`src/rtl/mux_scan_sequencer.sv`:
```
// mux_scan_sequencer: walks the enabled CH0..CH7/TEMP slots, drives the one-hot mux selects,
// waits SETTLE_CYCLES, captures MUX_IN and hands each sample downstream on valid/ready.
module mux_scan_sequencer #(
    parameter int SETTLE_CYCLES = 4,
    parameter int DATA_W = 16
) (
    input  logic              CLK,
    input  logic              RST,
    input  logic              START,
    input  logic              ABORT,
    input  logic              CONT,
    input  logic [7:0]        CH_EN,
    input  logic              TEMP_EN,
    input  logic [DATA_W-1:0] MUX_IN,
    output logic [7:0]        ATMCHSEL,
    output logic              TEMPSEL,
    output logic [DATA_W-1:0] SAMPLE_DATA,
    output logic [3:0]        SAMPLE_ID,
    output logic              SAMPLE_VALID,
    input  logic              SAMPLE_READY,
    output logic              BUSY,
    output logic              SCAN_DONE
);
    typedef enum logic [1:0] {IDLE, SETTLE, HOLD} state_t;
    localparam logic [7:0] CNT_LOAD = 8'(SETTLE_CYCLES - 1);
    state_t            state_q, state_d;
    logic [8:0]        mask_q, new_mask;
    logic [3:0]        slot_q, nxt_slot, first_slot, go_slot;
    logic [7:0]        cnt_q, atm_q;
    logic              temp_q, valid_q, busy_q, done_q;
    logic [3:0]        id_q;
    logic [DATA_W-1:0] data_q;
    logic              nxt_ok, first_ok, hs, last, go, capture;
    assign new_mask = {TEMP_EN, CH_EN};
    // descending scans so the lowest qualifying slot is the one left standing
    always_comb begin
        nxt_ok     = 1'b0;
        nxt_slot   = '0;
        first_ok   = 1'b0;
        first_slot = '0;
        for (int n = 8; n >= 0; n--) begin
            if (mask_q[n] && 4'(n) > slot_q) begin
                nxt_ok   = 1'b1;
                nxt_slot = 4'(n);
            end
            if (new_mask[n]) begin
                first_ok   = 1'b1;
                first_slot = 4'(n);
            end
        end
    end
    assign capture = state_q == SETTLE && cnt_q == '0;
    assign hs      = state_q == HOLD && SAMPLE_READY;
    assign last    = hs && !nxt_ok;
    assign go      = (state_q == IDLE && START && first_ok) || (hs && nxt_ok) || (last && CONT && first_ok);
    assign go_slot = (hs && nxt_ok) ? nxt_slot : first_slot;
    assign state_d = ABORT ? IDLE : go ? SETTLE : capture ? HOLD : last ? IDLE : state_q;
    always_ff @(posedge CLK) begin
        if (RST) begin
            state_q <= IDLE;
            mask_q  <= '0;
            slot_q  <= '0;
            cnt_q   <= '0;
            atm_q   <= '0;
            temp_q  <= 1'b0;
            valid_q <= 1'b0;
            busy_q  <= 1'b0;
            done_q  <= 1'b0;
            id_q    <= '0;
            data_q  <= '0;
        end else begin
            state_q <= state_d;
            busy_q  <= state_d != IDLE;
            done_q  <= !ABORT && last;
            if (ABORT) begin
                atm_q   <= '0;
                temp_q  <= 1'b0;
                valid_q <= 1'b0;
            end else begin
                if (go) begin
                    slot_q <= go_slot;
                    atm_q  <= go_slot[3] ? 8'd0 : 8'd1 << go_slot[2:0];
                    temp_q <= go_slot[3];
                    cnt_q  <= CNT_LOAD;
                end else if (last) begin
                    atm_q  <= '0;
                    temp_q <= 1'b0;
                end else if (state_q == SETTLE && cnt_q != '0) begin
                    cnt_q <= cnt_q - 8'd1;
                end
                if (go && !(hs && nxt_ok)) mask_q <= new_mask;
                if (capture) begin
                    data_q  <= MUX_IN;
                    id_q    <= slot_q;
                    valid_q <= 1'b1;
                end else if (hs) begin
                    valid_q <= 1'b0;
                end
            end
        end
    end
    assign ATMCHSEL     = atm_q;
    assign TEMPSEL      = temp_q;
    assign SAMPLE_DATA  = data_q;
    assign SAMPLE_ID    = id_q;
    assign SAMPLE_VALID = valid_q;
    assign BUSY         = busy_q;
    assign SCAN_DONE    = done_q;
endmodule

```
`config.mk`:
```
export PLATFORM = asap7
export DESIGN_NAME = mux_scan_sequencer
export DESIGN_NICKNAME = d
export VERILOG_FILES = /design/src/rtl/mux_scan_sequencer.sv
export SDC_FILE = /design/constraint.sdc
export NUM_CORES = 1
export LEC_CHECK = 0
export ABC_CLOCK_PERIOD_IN_PS = 585
export BUFFER_PORTS_ARGS = -buffer_cell BUFx2_ASAP7_75t_R
export CORE_ASPECT_RATIO = 0.9
export CORE_MARGIN = 1.2
export CORE_UTILIZATION = 50
export CORNER = TC
export CTS_CLUSTER_SIZE = 10
export DETAILED_ROUTE_END_ITERATION = 16
export GPL_ROUTABILITY_DRIVEN = 0
export GPL_TIMING_DRIVEN = 0
export PLACE_DENSITY = 0.74
export REMOVE_ABC_BUFFERS = 1
export SYNTH_ARGS = -nofsm -noshare
export SYNTH_HDL_FRONTEND = slang
export SYNTH_SLANG_ARGS = --single-unit
```
`constraint.sdc`:
```
# times in ps, capacitances in fF
create_clock -name CLK -period 585 [get_ports CLK]
set_input_delay 0 -clock CLK [delete_from_list [all_inputs] [get_ports CLK]]
set_output_delay 0 -clock CLK [all_outputs]
set_load 5 [all_outputs]
```
======== After elaboration in Yosys (flattened, before gate mapping) ========
Cells that the tools add are included.
storage, ports and cells
  output and inout bits ................... 32
  input port bits ......................... 31
  register bits after elaboration ......... 55
  word-level logic and storage cells ...... 110
operators by class
  bitwise logic cells ..................... 1
  equal/unequal tests ..................... 3
  shift operators ......................... 1
  $lt $le $gt $ge ......................... 8
  mux-type cells .......................... 49
  reductions and logical operators ........ 36
  add/subtract/negate cells ............... 1
operator list
  operator               number
  $mux W4                18
  $mux W8                6
  $mux W1                21
  $logic_and A1 B1 Y1    19
  $gt A3 B4 Y1 const A   4
  $gt A2 B4 Y1 const A   2
  $logic_not A8 Y1       1
  $mux W2                4
  $reduce_bool A2 Y1     4
  $reduce_bool A8 Y1     1
  $shl A1 B3 Y8 const A  1
  $sub A8 B1 Y8 const B  1
  $reduce_and A2 Y1      3
  $gt A1 B4 Y1 const A   1
  $gt A4 B4 Y1 const A   1
  $logic_not A1 Y1       3
  $reduce_and A3 Y1      1
  $eq A2 B1 Y1 const B   1
  $eq A2 B2 Y1 const B   1
  $logic_not A2 Y1       1
  $logic_or A1 B1 Y1     2
  $ne A2 B1 Y1 const B   1
  $reduce_or A2 Y1       1
  $not A1 Y1             1

======== Depth between registers and ports, before layout ========
Gate-level depths: netlist of run 1.
  word-level depth ........................ 18
  depth in mapped cells ................... 10
  gate-level depth less buffers ........... 7

======== Worst setup path after synthesis of run 1 ========
OpenSTA, ideal clock, no wires.
  path type ............................... reg-to-reg
  start point ............................. reg slot_q[2]
  end point ............................... reg mask_q[7]
  clock period less this slack ............ 325.3 ps
  arrival ................................. 305.2 ps
  setup time .............................. 20.1 ps
  path slack .............................. 259.7 ps
  required time ........................... 564.9 ps
  path buffers ............................ 3
  stages on the path, launching flop included .. 11
  path through ............................ DFFHQNx1 BUFx6f AO21x2 AO22x2 OAI21x1 AOI21x1 OR2x2 BUFx6f BUFx12f NAND2x1 OA211x2
between the ends
  word-level cells in the longest chain between the ends .. 17
  elaborated cells on any way between the ends .. 34
  classes of those cells .................. order compare: 8; mux: 8; reduce/logical: 18
ends and longest elaborated chain
  element                           line  source
  start: declaration                28    logic [3:0] slot_q, nxt_slot, first_slot, go_slot;
  start signal: assignment          81    slot_q <= go_slot;
  $gt A4 B4 Y1                      42    if (mask_q[n] && 4'(n) > slot_q) begin
  $logic_and A1 B1 Y1               42
  $mux W1 (7 in a row)              42
  $mux W1 (*)                       42
  $logic_not A1 Y1                  54    assign last = hs && !nxt_ok;
  $logic_and A1 B1 Y1               54
  $logic_and A1 B1 Y1 (2 in a row)  55    assign go = (state_q == IDLE && START && first_ok) || (hs && nxt_ok) || (last && CONT && first_ok);
  $logic_or A1 B1 Y1                55
  $logic_and A1 B1 Y1 (*)           91    if (go && !(hs && nxt_ok)) mask_q <= new_mask;
  $reduce_and A2 Y1 (no line) (*)   --
  end signal: assignment            91
  end: declaration                  27    logic [8:0] mask_q, new_mask;
Mark *: on every way between the ends. The rest lies on a longest branch, timed or not.
A chain may end at the register's enable or synchronous reset.

======== Final worst setup path of run 1 ========
  start point ............................. reg cnt_q[0]
  end point ............................... reg id_q[2], in the netlist SAMPLE_ID[2]
between the ends
  word-level cells in the longest chain between the ends .. 3
ends and longest elaborated chain
  element                      line  source
  start: declaration           29    logic [7:0] cnt_q, atm_q;
  start signal: assignment     89    cnt_q <= cnt_q - 8'd1;
  $logic_not A8 Y1             52    assign capture = state_q == SETTLE && cnt_q == '0;
  $logic_and A1 B1 Y1          52
  $reduce_and A2 Y1 (no line)  --
  end signal: assignment       94    id_q <= slot_q;
  end: declaration             31    logic [3:0] id_q;
Every way passes these cells.

==> results of run 1 <==
## worst max-delay path, cell delays in order (launching register included)
cell      delay [ps]
DFFHQNx1          78
AND4x1            33
AND3x1            27
AND3x1            31
NAND3x1           83
NOR2x1            98
NAND2x1           26
OA211x2           30
## final timing paths
kind / to / slack, ps / cells past startpoint
setup reg to reg: SAMPLE_ID[2] / 159 / 7
hold reg to reg: cnt_q[7] / 58 / 2
setup / recovery: SAMPLE_ID[2] / 159 / 7
hold / removal: SAMPLE_DATA[14] / 0.7 / 4
## stage by stage
stage	total power, mW	util, %	hold WS [ps]	cell area (sq um)
after global routing	0.245	61.9	0.543	52.0
after detailed placement	0.182	56.6	36.2	47.5
after CTS	0.238	61.6	0.162	51.7
final	0.238	61.9	0.727	52.0
after global placement	0.182	56.6	36.2	47.5
after floorplan	0.170	-	-5.29	41.1
## layout by cell type (no fill, tap or decap), types with 3 or more instances in the layout
cell type / count
AND4x1: 4
BUFx2: 118
INVx1: 58
AND2x2: 7
NAND2x1: 25
OAI21x1: 3
OAI22x1: 3
DFFHQNx1: 54
NOR2x1: 20
OA21x2: 11
OA211x2: 35
OR4x1: 3
AOI21x1: 11
AND3x1: 13
AO32x1: 8
OR3x1: 28
OA31x2: 3
OR2x2: 8
AO21x1: 13
AOI211x1: 4
## power by group through the flow
stage,Clock (mW),Combinational [mW],Sequential (mW)
floorplan,0,0.0442,0.125
global placement,0,0.0559,0.126
detailed placement,0,0.0563,0.126
CTS,0.0558,0.0618,0.121
global route,0.0579,0.0655,0.121
finish,0.0551,0.0625,0.121
## cell type report
class	instances	area [sq um]
clock buffer	6	0.569
clock inverter	2	0.190
fill	448	32.0
inverter	58	2.54
multi-input combinational	216	22.9
sequential	54	15.7
tap	64	1.87
timing repair buffer	113	8.24
## routing by layer
layer / global-route usage (%) / up-vias / wire length (microns)
M6: 0 / 0 / 0
M7: 0 / - / 0
M4: 2.44 / 50 / 89
M2: 17.0 / 1838 / 325
M3: 16.1 / 209 / 427
M5: 2.20 / 0 / 31
M1: - / 1409 / -
## sequential cells by signal, summed over array words and instances (netlist names)
register	flops
cnt_q	8
SAMPLE_ID	4
TEMPSEL	1
slot_q	4
ATMCHSEL	8
BUSY	1
mask_q	8
SAMPLE_DATA	16
state_q	2
SCAN_DONE	1
SAMPLE_VALID	1
## timing repair
item                                   4_1_cts  5_1_grt
hold buffers                                47        4
setup endpoints to repair                    0        0
endpoints found under the hold margin       46        4
## logic make-up after synthesis
kind of cell | after synthesis | share of synthesized area, %
simple gates | 113 | 23.8
compound gates | 102 | 29.1
buf+inv | 76 | 10.1
flops | 54 | 36.7
xor+xnor | 1 | 0.374
==> flow_summary.toml, run 1 <==
[status]
status = "complete, no violations"

[die]
rows = 32
chipWidth_microns = 12.2
initial_util_pct = 51.1
die-area_sq_um = 136
boundaryPins = 63
die-height_microns = 11.2
fp.coreArea_sq_um = 84.0

[sta]
period_needed_ps = 426
timing_worst_slew_pin_value_ps = 176
hold_viol = 0
slew_headroom_pct = 45.0
postLayoutSetupSlackWorst_ps = 159
clock_skew_ps = 6.45
final_setup_violation_count = 0
fin_setup_tns_ps = 0
setup_repair_after_global_routing_missed_its_margin = "no"
timing_max_transition_violations_final = 0
maxClockFrequency_mhz = 2350
final.period_utilization_pct = 72.8

[detailed_routing]
detailroute.via_count = 3506
drt-initial-drc-count = 82
detail_route.vias_per_cell = 6.83
drt_wl_total_microns = 873
routed_wire_length_per_instance_microns = 1.70
antenna_left = 0
drc_errors = 0
dr.pass1.iters = 5

[run]
maxCapViolations = 0

[clock_tree]
cts-buffers-inserted = 5
worst_skew_pair.late_latency_ps = 61
maximum_buffer_depth_of_the_clock_tree = 2
clock_tree_from_tritoncts = "done"
post-cts-setup-buffers = 0
cts_repair_resize_count = 0
clk_root_buffer_cell = "BUFx2"
clock_sink_count = 54
clk_pin_slew_ps = 52
htree_levels = 2

[synth]
synth-warning-count = 1
netlist_area_sq_um = 42.9
synth.ff_latch_count = 54
synth_seq_area_share_pct = 36.7
netlist_top_cells_count = "58 x INVx1, 54 x DFFHQNx1, 35 x OA211x2, 28 x OR3x1, 25 x NAND2x1"
syn_inst = 346
synth_most_common_cell = "INVx1"
netlist.top_cell.by_area = "DFFHQNx1"
synth_async_sr_flop_share_pct = 0
synth.distinct_cells = 38
synth_top_flop_cell = "DFFHQNx1"
post_synth_main_area_contributors = "DFFHQNx1 37%, OA211x2 9.5%, INVx1 5.9%, OR3x1 5.7%, NAND2x1 5.1%"
synth_top_area_share_pct = 36.7
syn_area_per_cell_sq_um = 0.124

[power_and_ir_drop]
clock_power_share_pct = 23.1
max-vdd-ir-drop_v = 0.00174
power.density_nw_per_um2 = 4590
share_comb_of_total_power_pct = 26.2
seq_power_share_pct = 50.7
total_switching_power_uw = 76.5
sw_frac_of_total_pct = 32.1
cellLeakagePower_nw = 45.8
internal_pwr_total_uw = 162

[critical_path]
startpoint_class = "flop"
critPathArrivalTime_ps = 474
regToRegStartpoint = "cnt_q[0]"
timing.critical_path.to_type = "flop"
crit_type = "flop to flop"
worstSetupStartpoint = "cnt_q[0]"
worstPathMaxFanout = 21
required_ps = 633

[finish]
finalNonFillerCells = 513
post_synthesis_to_final_layout_area_growth_pct = 21.1
final_layout_size_suffix_gt1_share_pct = 42.5
diodes = 0
finalNetCount = 479

[placed_design]
io_buffer_count = 62
dp.final_hpwl_microns = 609
place.detailed.instances = 454
place_ws_ps = 171

[min_path]
worst_hold_startpoint = "MUX_IN[14]"
worst_hold_path_type = "input port to flop"

[global_routing]
grt_max_degree = 32
grt_use_total_pct = 7.79
overflow = 0
global_route_wire_length_before_repair_mm = 1.43
grt_pass1_vias = 3322
Note: power is estimated with default switching activity, not from simulation.
==> inputs of run 2 (changes only) <==
- ABC_CLOCK_PERIOD_IN_PS: 585 -> 370
- PLACE_DENSITY: 0.74 -> 0.77
- clock period: 585 -> 370 ps (I/O delays scaled with it)
==> run 2 against run 1 <==
Register-to-register slack got worse by 150 ps. Total power increased by 77%. First-iteration DRC count increased by 30%. Global-route usage about the same. Largest power group unchanged. Clock-buffer cell count increased by 1. Sequential share of layout area decreased by 0.77 points. Non-clock buffer count increased by 8. Via count decreased by 0.48%. Worst hold slack improved by 3.0 ps. Clock skew increased by 1.3 ps. Die area unchanged.
==> flow_summary.toml, run 2 (synthesized netlist as in run 1, its figures left out) <==
[placed_design]
io_buffer_count = 62
dp.final_hpwl_microns = 623

[min_path]
worst_hold_path_type = "input port to flop"
worst_hold_startpoint = "MUX_IN[1]"

[finish]
multi_input_comb_area_sq_um = 23.1
layout.core_utilization_pct = 63.7
finalNetCount = 487
num-fill-cells = 441
largest_register_ff_count = 16
most_frequent_standard_cell_in_the_layout_excluding_fill_and_tap_cells = "BUFx2"
ff_latch_area_sq_um = 15.8
post_synthesis_to_final_layout_area_growth_pct = 24.5
most-common-layout-cells = "119 x BUFx2, 58 x INVx1, 52 x DFFHQNx1"
final_layout_size_suffix_gt1_share_pct = 44.4
diodes = 0

[sta]
maxClockFrequency_mhz = 2780
timing_max_transition_violations_final = 0
clock_skew_ps = 7.74
finalHoldWorstSlack_ps = 3.70
final.period_utilization_pct = 97.2
slew_headroom_pct = 45.7
setup_repair_after_global_routing_missed_its_margin = "no"
final_setup_violation_count = 0
timing_worst_slew_pin_value_ps = 174
hold_viol = 0
period_needed_ps = 360

[die]
die-area_sq_um = 136
die-height_microns = 11.2
initial_util_pct = 51.1
boundaryPins = 63
chipWidth_microns = 12.2
fp.coreArea_sq_um = 84.0
rows = 32

[detailed_routing]
drt_wl_total_microns = 892
detail_route.vias_per_cell = 6.70
m3_wirelength_from_detailed_routing_microns = 455
wl_m4_microns = 68
antenna_left = 0
dr.pass1.iters = 3
drc_errors = 0
route.layer.m2.wl_microns = 327
detailroute.via_count = 3489
maxUsedRoutingLayer = "M5"
routed_wire_length_per_instance_microns = 1.71
drt-initial-drc-count = 107

[critical_path]
timing.critical_path.to_type = "flop"
worstPathMaxFanout = 16
crit_type = "flop to flop"
startpoint_class = "flop"
critPathArrivalTime_ps = 406
required_ps = 416
regToRegStartpoint = "slot_q[2]"
worstSetupStartpoint = "slot_q[2]"

[power_and_ir_drop]
max-vdd-ir-drop_v = 0.00339
power.density_nw_per_um2 = 7880
cellLeakagePower_nw = 48.2

[clock_tree]
clock_tree_from_tritoncts = "done"
clock_sink_count = 54
maximum_buffer_depth_of_the_clock_tree = 2
cts-buffers-inserted = 5
clk_pin_slew_ps = 55
worst_skew_pair.late_latency_ps = 61
clk_root_buffer_cell = "BUFx2"
htree_levels = 2

[global_routing]
global_route_wire_length_before_repair_mm = 1.42
grt_use_total_pct = 7.76
grt_pass1_vias = 3204
grt_max_degree = 32
overflow = 0

[status]
status = "complete, no violations"

[run]
maxCapViolations = 0
==> run 2: cell count changes in the layout (fill, tap and decap cells not counted) <==
cell and delta:
NAND3x2 +1, DFFHQNx1 -2, BUFx10 -1, INVx6 -1, NAND3x1 -1, DFFHQNx2 +2
BUFx2 +1, NOR2x1 -1, BUFx24 +2, BUFx3 +7, NOR2x2 +1
==> run 2: through the flow <==
step	cell area, sq um	std cells	total power [mW]	setup WS, ps	TNS (ps)
6_report	53.5	521	0.421	10.4	0
5_1_grt	53.5	521	0.431	0.750	0
4_1_cts	52.8	513	0.418	2.82	0
3_5_place_dp	47.5	454	0.288	-44.8	-699
3_3_place_gp	47.5	454	0.287	-43.1	-673
2_1_floorplan	41.1	328	0.268	6.90	0
==> run 2: power breakdown <==
part / internal, mW / leakage (nW) / total (mW) / switching [mW]
clock network: 0.0686 / 1.85 / 0.127 / 0.0587
logic: 0.0473 / 34.3 / 0.103 / 0.0561
registers: 0.183 / 12.0 / 0.191 / 0.00774
total: 0.299 / 48.2 / 0.421 / 0.122
==> run 2: area by class of cell <==
type | count | area share (%)
Tap cell | 64 | 3.49
Clock buffer | 7 | 2.32
Timing Repair Buffer | 121 | 16.7
Inverter | 58 | 4.75
Sequential cell | 54 | 29.5
Multi-Input combinational cell | 216 | 43.1
Clock inverter | 1 | 0.136
==> run 2: critical path, stage by stage, from the launching register on <==
cell and delay (ps):
DFFHQNx2 88, BUFx3 32, NOR3x1 16, OAI22x1 21, OAI21x1 38, AO31x2 48
OR2x2 55, OA211x2 39
==> run 2: timing repair <==
item,in CTS,in global routing
resized for setup,3,1
pin swaps,0,1
endpoints found under the hold margin,44,1
setup endpoints to repair,20,20
hold buffers,51,1
setup buffers,0,7
gates cloned,0,0
==> run 2: worst paths after layout <==
check | endpoint | slack, ps | depth (start not counted)
worst max-delay path | mask_q[6] | 10 | 7
worst min-delay path | SAMPLE_DATA[1] | 4 | 4
worst max register to register | mask_q[6] | 10 | 7
worst min register to register | cnt_q[7] | 58 | 2
==> run 2: per-layer routing <==
layer	up-vias	GRT usage, %
M1	1424	-
M2	1832	16.8
M3	182	16.4
M4	51	1.95
M5	0	2.32
M6	0	0
M7	-	0
==> inputs of run 3 (changes only) <==
- ABC_AREA: not set -> 1
- PLACE_DENSITY: 0.77 -> 0.76
==> run 3 against run 2 <==
The flow now finishes with violations (hold timing). Sequential power about the same. Synthesized cell count is 23% higher. First-iteration DRC count fell by 37%. Critical path type unchanged.
==> flow_summary.toml, run 3 <==
[sta]
clock_skew_ps = 8.95
timing_max_transition_violations_final = 0
final.period_utilization_pct = 97.8
final_setup_violation_count = 0
fin_setup_tns_ps = 0
finalHoldWorstSlack_ps = -0.599
maxClockFrequency_mhz = 2760
timing_worst_slew_pin_value_ps = 303
slew_headroom_pct = 5.42
hold_viol = 1
postLayoutSetupSlackWorst_ps = 7.99
period_needed_ps = 362

[run]
maxCapViolations = 0

[status]
violations = "hold timing"
status = "finished with violations"

[finish]
stdcell_area_sq_um = 64.4
ff_latch_area_sq_um = 15.8
num-fill-cells = 476
post_synthesis_to_final_layout_area_growth_pct = 26.2
final_layout_size_suffix_gt1_share_pct = 37.2
diodes = 0
finalNetCount = 605
finalNonFillerCells = 643
most-common-layout-cells = "141 x BUFx2, 72 x INVx1, 57 x AOI21x1"
largest_register_ff_count = 16
most_frequent_standard_cell_in_the_layout_excluding_fill_and_tap_cells = "BUFx2"
multi_input_comb_area_sq_um = 30.1

[detailed_routing]
drt_wl_total_mm = 1.02
wl_m4_microns = 94
detail_route.vias_per_cell = 6.07
m3_wirelength_from_detailed_routing_microns = 517
detailroute.via_count = 3900
route.layer.m2.wl_microns = 393
routed_wire_length_per_instance_microns = 1.59
drt-initial-drc-count = 67
antenna_left = 0
dr.pass1.iters = 5
drc_errors = 0

[critical_path]
regToRegStartpoint = "slot_q[3]"
reg2reg_slack_ps = 8
required_ps = 418
reg2regPathDepth = 11
startpoint_class = "flop"
regToRegEndpoint = "mask_q[1]"
timing.critical_path.to_type = "flop"
critPathArrivalTime_ps = 410
crit_type = "flop to flop"
worstPathMaxFanout = 15

[clock_tree]
maximum_buffer_depth_of_the_clock_tree = 2
clk_pin_slew_ps = 61
htree_levels = 2
cts-buffers-inserted = 5
worst_skew_pair.late_latency_ps = 64
clk_root_buffer_cell = "BUFx2"
clock_sink_count = 54
clock_tree_from_tritoncts = "done"

[placed_design]
dp.final_hpwl_microns = 673
place.detailed.instances = 534
place_ws_ps = -179
dpl_cell_area_sq_um = 55.5
io_buffer_count = 62

[synth]
synth_most_common_cell = "INVx1"
synth_top_flop_cell = "DFFHQNx1"
syn_area_per_cell_sq_um = 0.120
synth_seq_area_share_pct = 30.8
post_synth_main_area_contributors = "DFFHQNx1 31%, AOI21x1 13%, OAI21x1 11%, NAND2x1 8.9%, NAND3x1 6.9%"
netlist_area_sq_um = 51.0
synth-warning-count = 1
netlist_top_cells_count = "73 x INVx1, 57 x AOI21x1, 54 x DFFHQNx1, 52 x NAND2x1, 47 x OAI21x1"
syn_inst = 425
synth_top_area_share_pct = 30.8
synth.ff_latch_count = 54
synth_async_sr_flop_share_pct = 0
netlist.top_cell.by_area = "DFFHQNx1"
synth.distinct_cells = 25

[min_path]
worst_hold_path_type = "input port to flop"
worst_hold_path.num_cells = 2
worst_hold_startpoint = "RST"
worst_hold_path.endpoint = "cnt_q[5]"

[die]
fp.coreArea_sq_um = 97.2
initial_util_pct = 52.5
rows = 34
die-area_sq_um = 156
chipWidth_microns = 13.1
boundaryPins = 63
die-height_microns = 12.0

[global_routing]
grt_use_total_pct = 7.83
global_route_wire_length_before_repair_mm = 1.66
grt_max_degree = 33
overflow = 0
grt_pass1_vias = 3640

[power_and_ir_drop]
power.density_nw_per_um2 = 6260
max-vdd-ir-drop_v = 0.00239
cellLeakagePower_nw = 58.4
[run 3: how the worst max path moves through the flow]
stage / start / end / slack [ps] / depth (start not counted)
after floorplan: cnt_q[4] / SAMPLE_DATA[0] / -107 / 7
after global placement: cnt_q[4] / SAMPLE_DATA[15] / -174 / 7
after detailed placement: cnt_q[4] / SAMPLE_DATA[11] / -179 / 7
after CTS: slot_q[2] / ATMCHSEL[5] / 1 / 11
after global routing: slot_q[3] / ATMCHSEL[5] / -1 / 10
final: slot_q[3] / mask_q[1] / 8 / 11
[run 3: layout make-up]
class | count | area share (%)
well taps | 68 | 3.08
repair inverters | 1 | 0.136
inverters | 78 | 5.54
flip-flops and latches | 54 | 24.5
clock buffers | 5 | 0.566
clock inverters | 3 | 0.543
multi-input cells | 273 | 46.7
repair buffers | 161 | 19.0
[run 3: routing by layer]
layer / part of all wire [%] / GRT usage (%) / vias to the layer above
M2: 38 / 17.8 / 2070
M4: 9.2 / 2.21 / 24
M7: 0 / 0 / -
M1: - / - / 1631
M6: 0 / 0 / 0
M3: 50 / 16.4 / 175
M5: 1.8 / 1.36 / 0
[run 3: worst max-delay path: stages, from the launching register on]
cell	delay, ps
DFFHQNx2	89
BUFx3	29
AND2x2	29
AOI21x1	24
NAND2x2	16
NOR2x2	15
AOI21x1	24
NAND2x2	26
NOR2x2	22
BUFx6f	27
AND2x2	28
NOR2x2	10
[run 3: power by group]
group          total [mW]  leakage, nW  internal (mW)  switching, mW
combinational       0.130         45.4         0.0489         0.0806
sequential          0.188         12.1          0.181        0.00621
clock              0.0864        0.801         0.0207         0.0656
total               0.404         58.4          0.251          0.152
[run 3: what timing repair did]
| action | 4_1_cts | 5_1_grt |
|---|---|---|
| hold endpoints to repair | 34 | 0 |
| setup buffers | 8 | 17 |
| hold buffers | 74 | 0 |
| setup endpoints to repair | 47 | 38 |
| gates cloned | 1 | 1 |
| gates resized for setup | 7 | 4 |
| pin swaps | 4 | 5 |
[run 3: cell families (layout without fill, tap and decap cells)]
group / Yosys count / in the layout / share of synthesized area, %
flops: 54 / 54 / 30.8
compound gates: 118 / 118 / 26.5
simple gates: 154 / 155 / 31.8
buf+inv: 99 / 248 / 10.8
[run 3: per-stage QoR]
step / hold WS [ps] / util [%] / total power [mW]
after floorplan: -5.29 / - / 0.279
after global placement: 30.7 / 57.1 / 0.300
after detailed placement: 31.0 / 57.1 / 0.301
after CTS: 0.616 / 64.6 / 0.398
after global routing: 0.783 / 66.3 / 0.415
final: -0.599 / 66.3 / 0.404
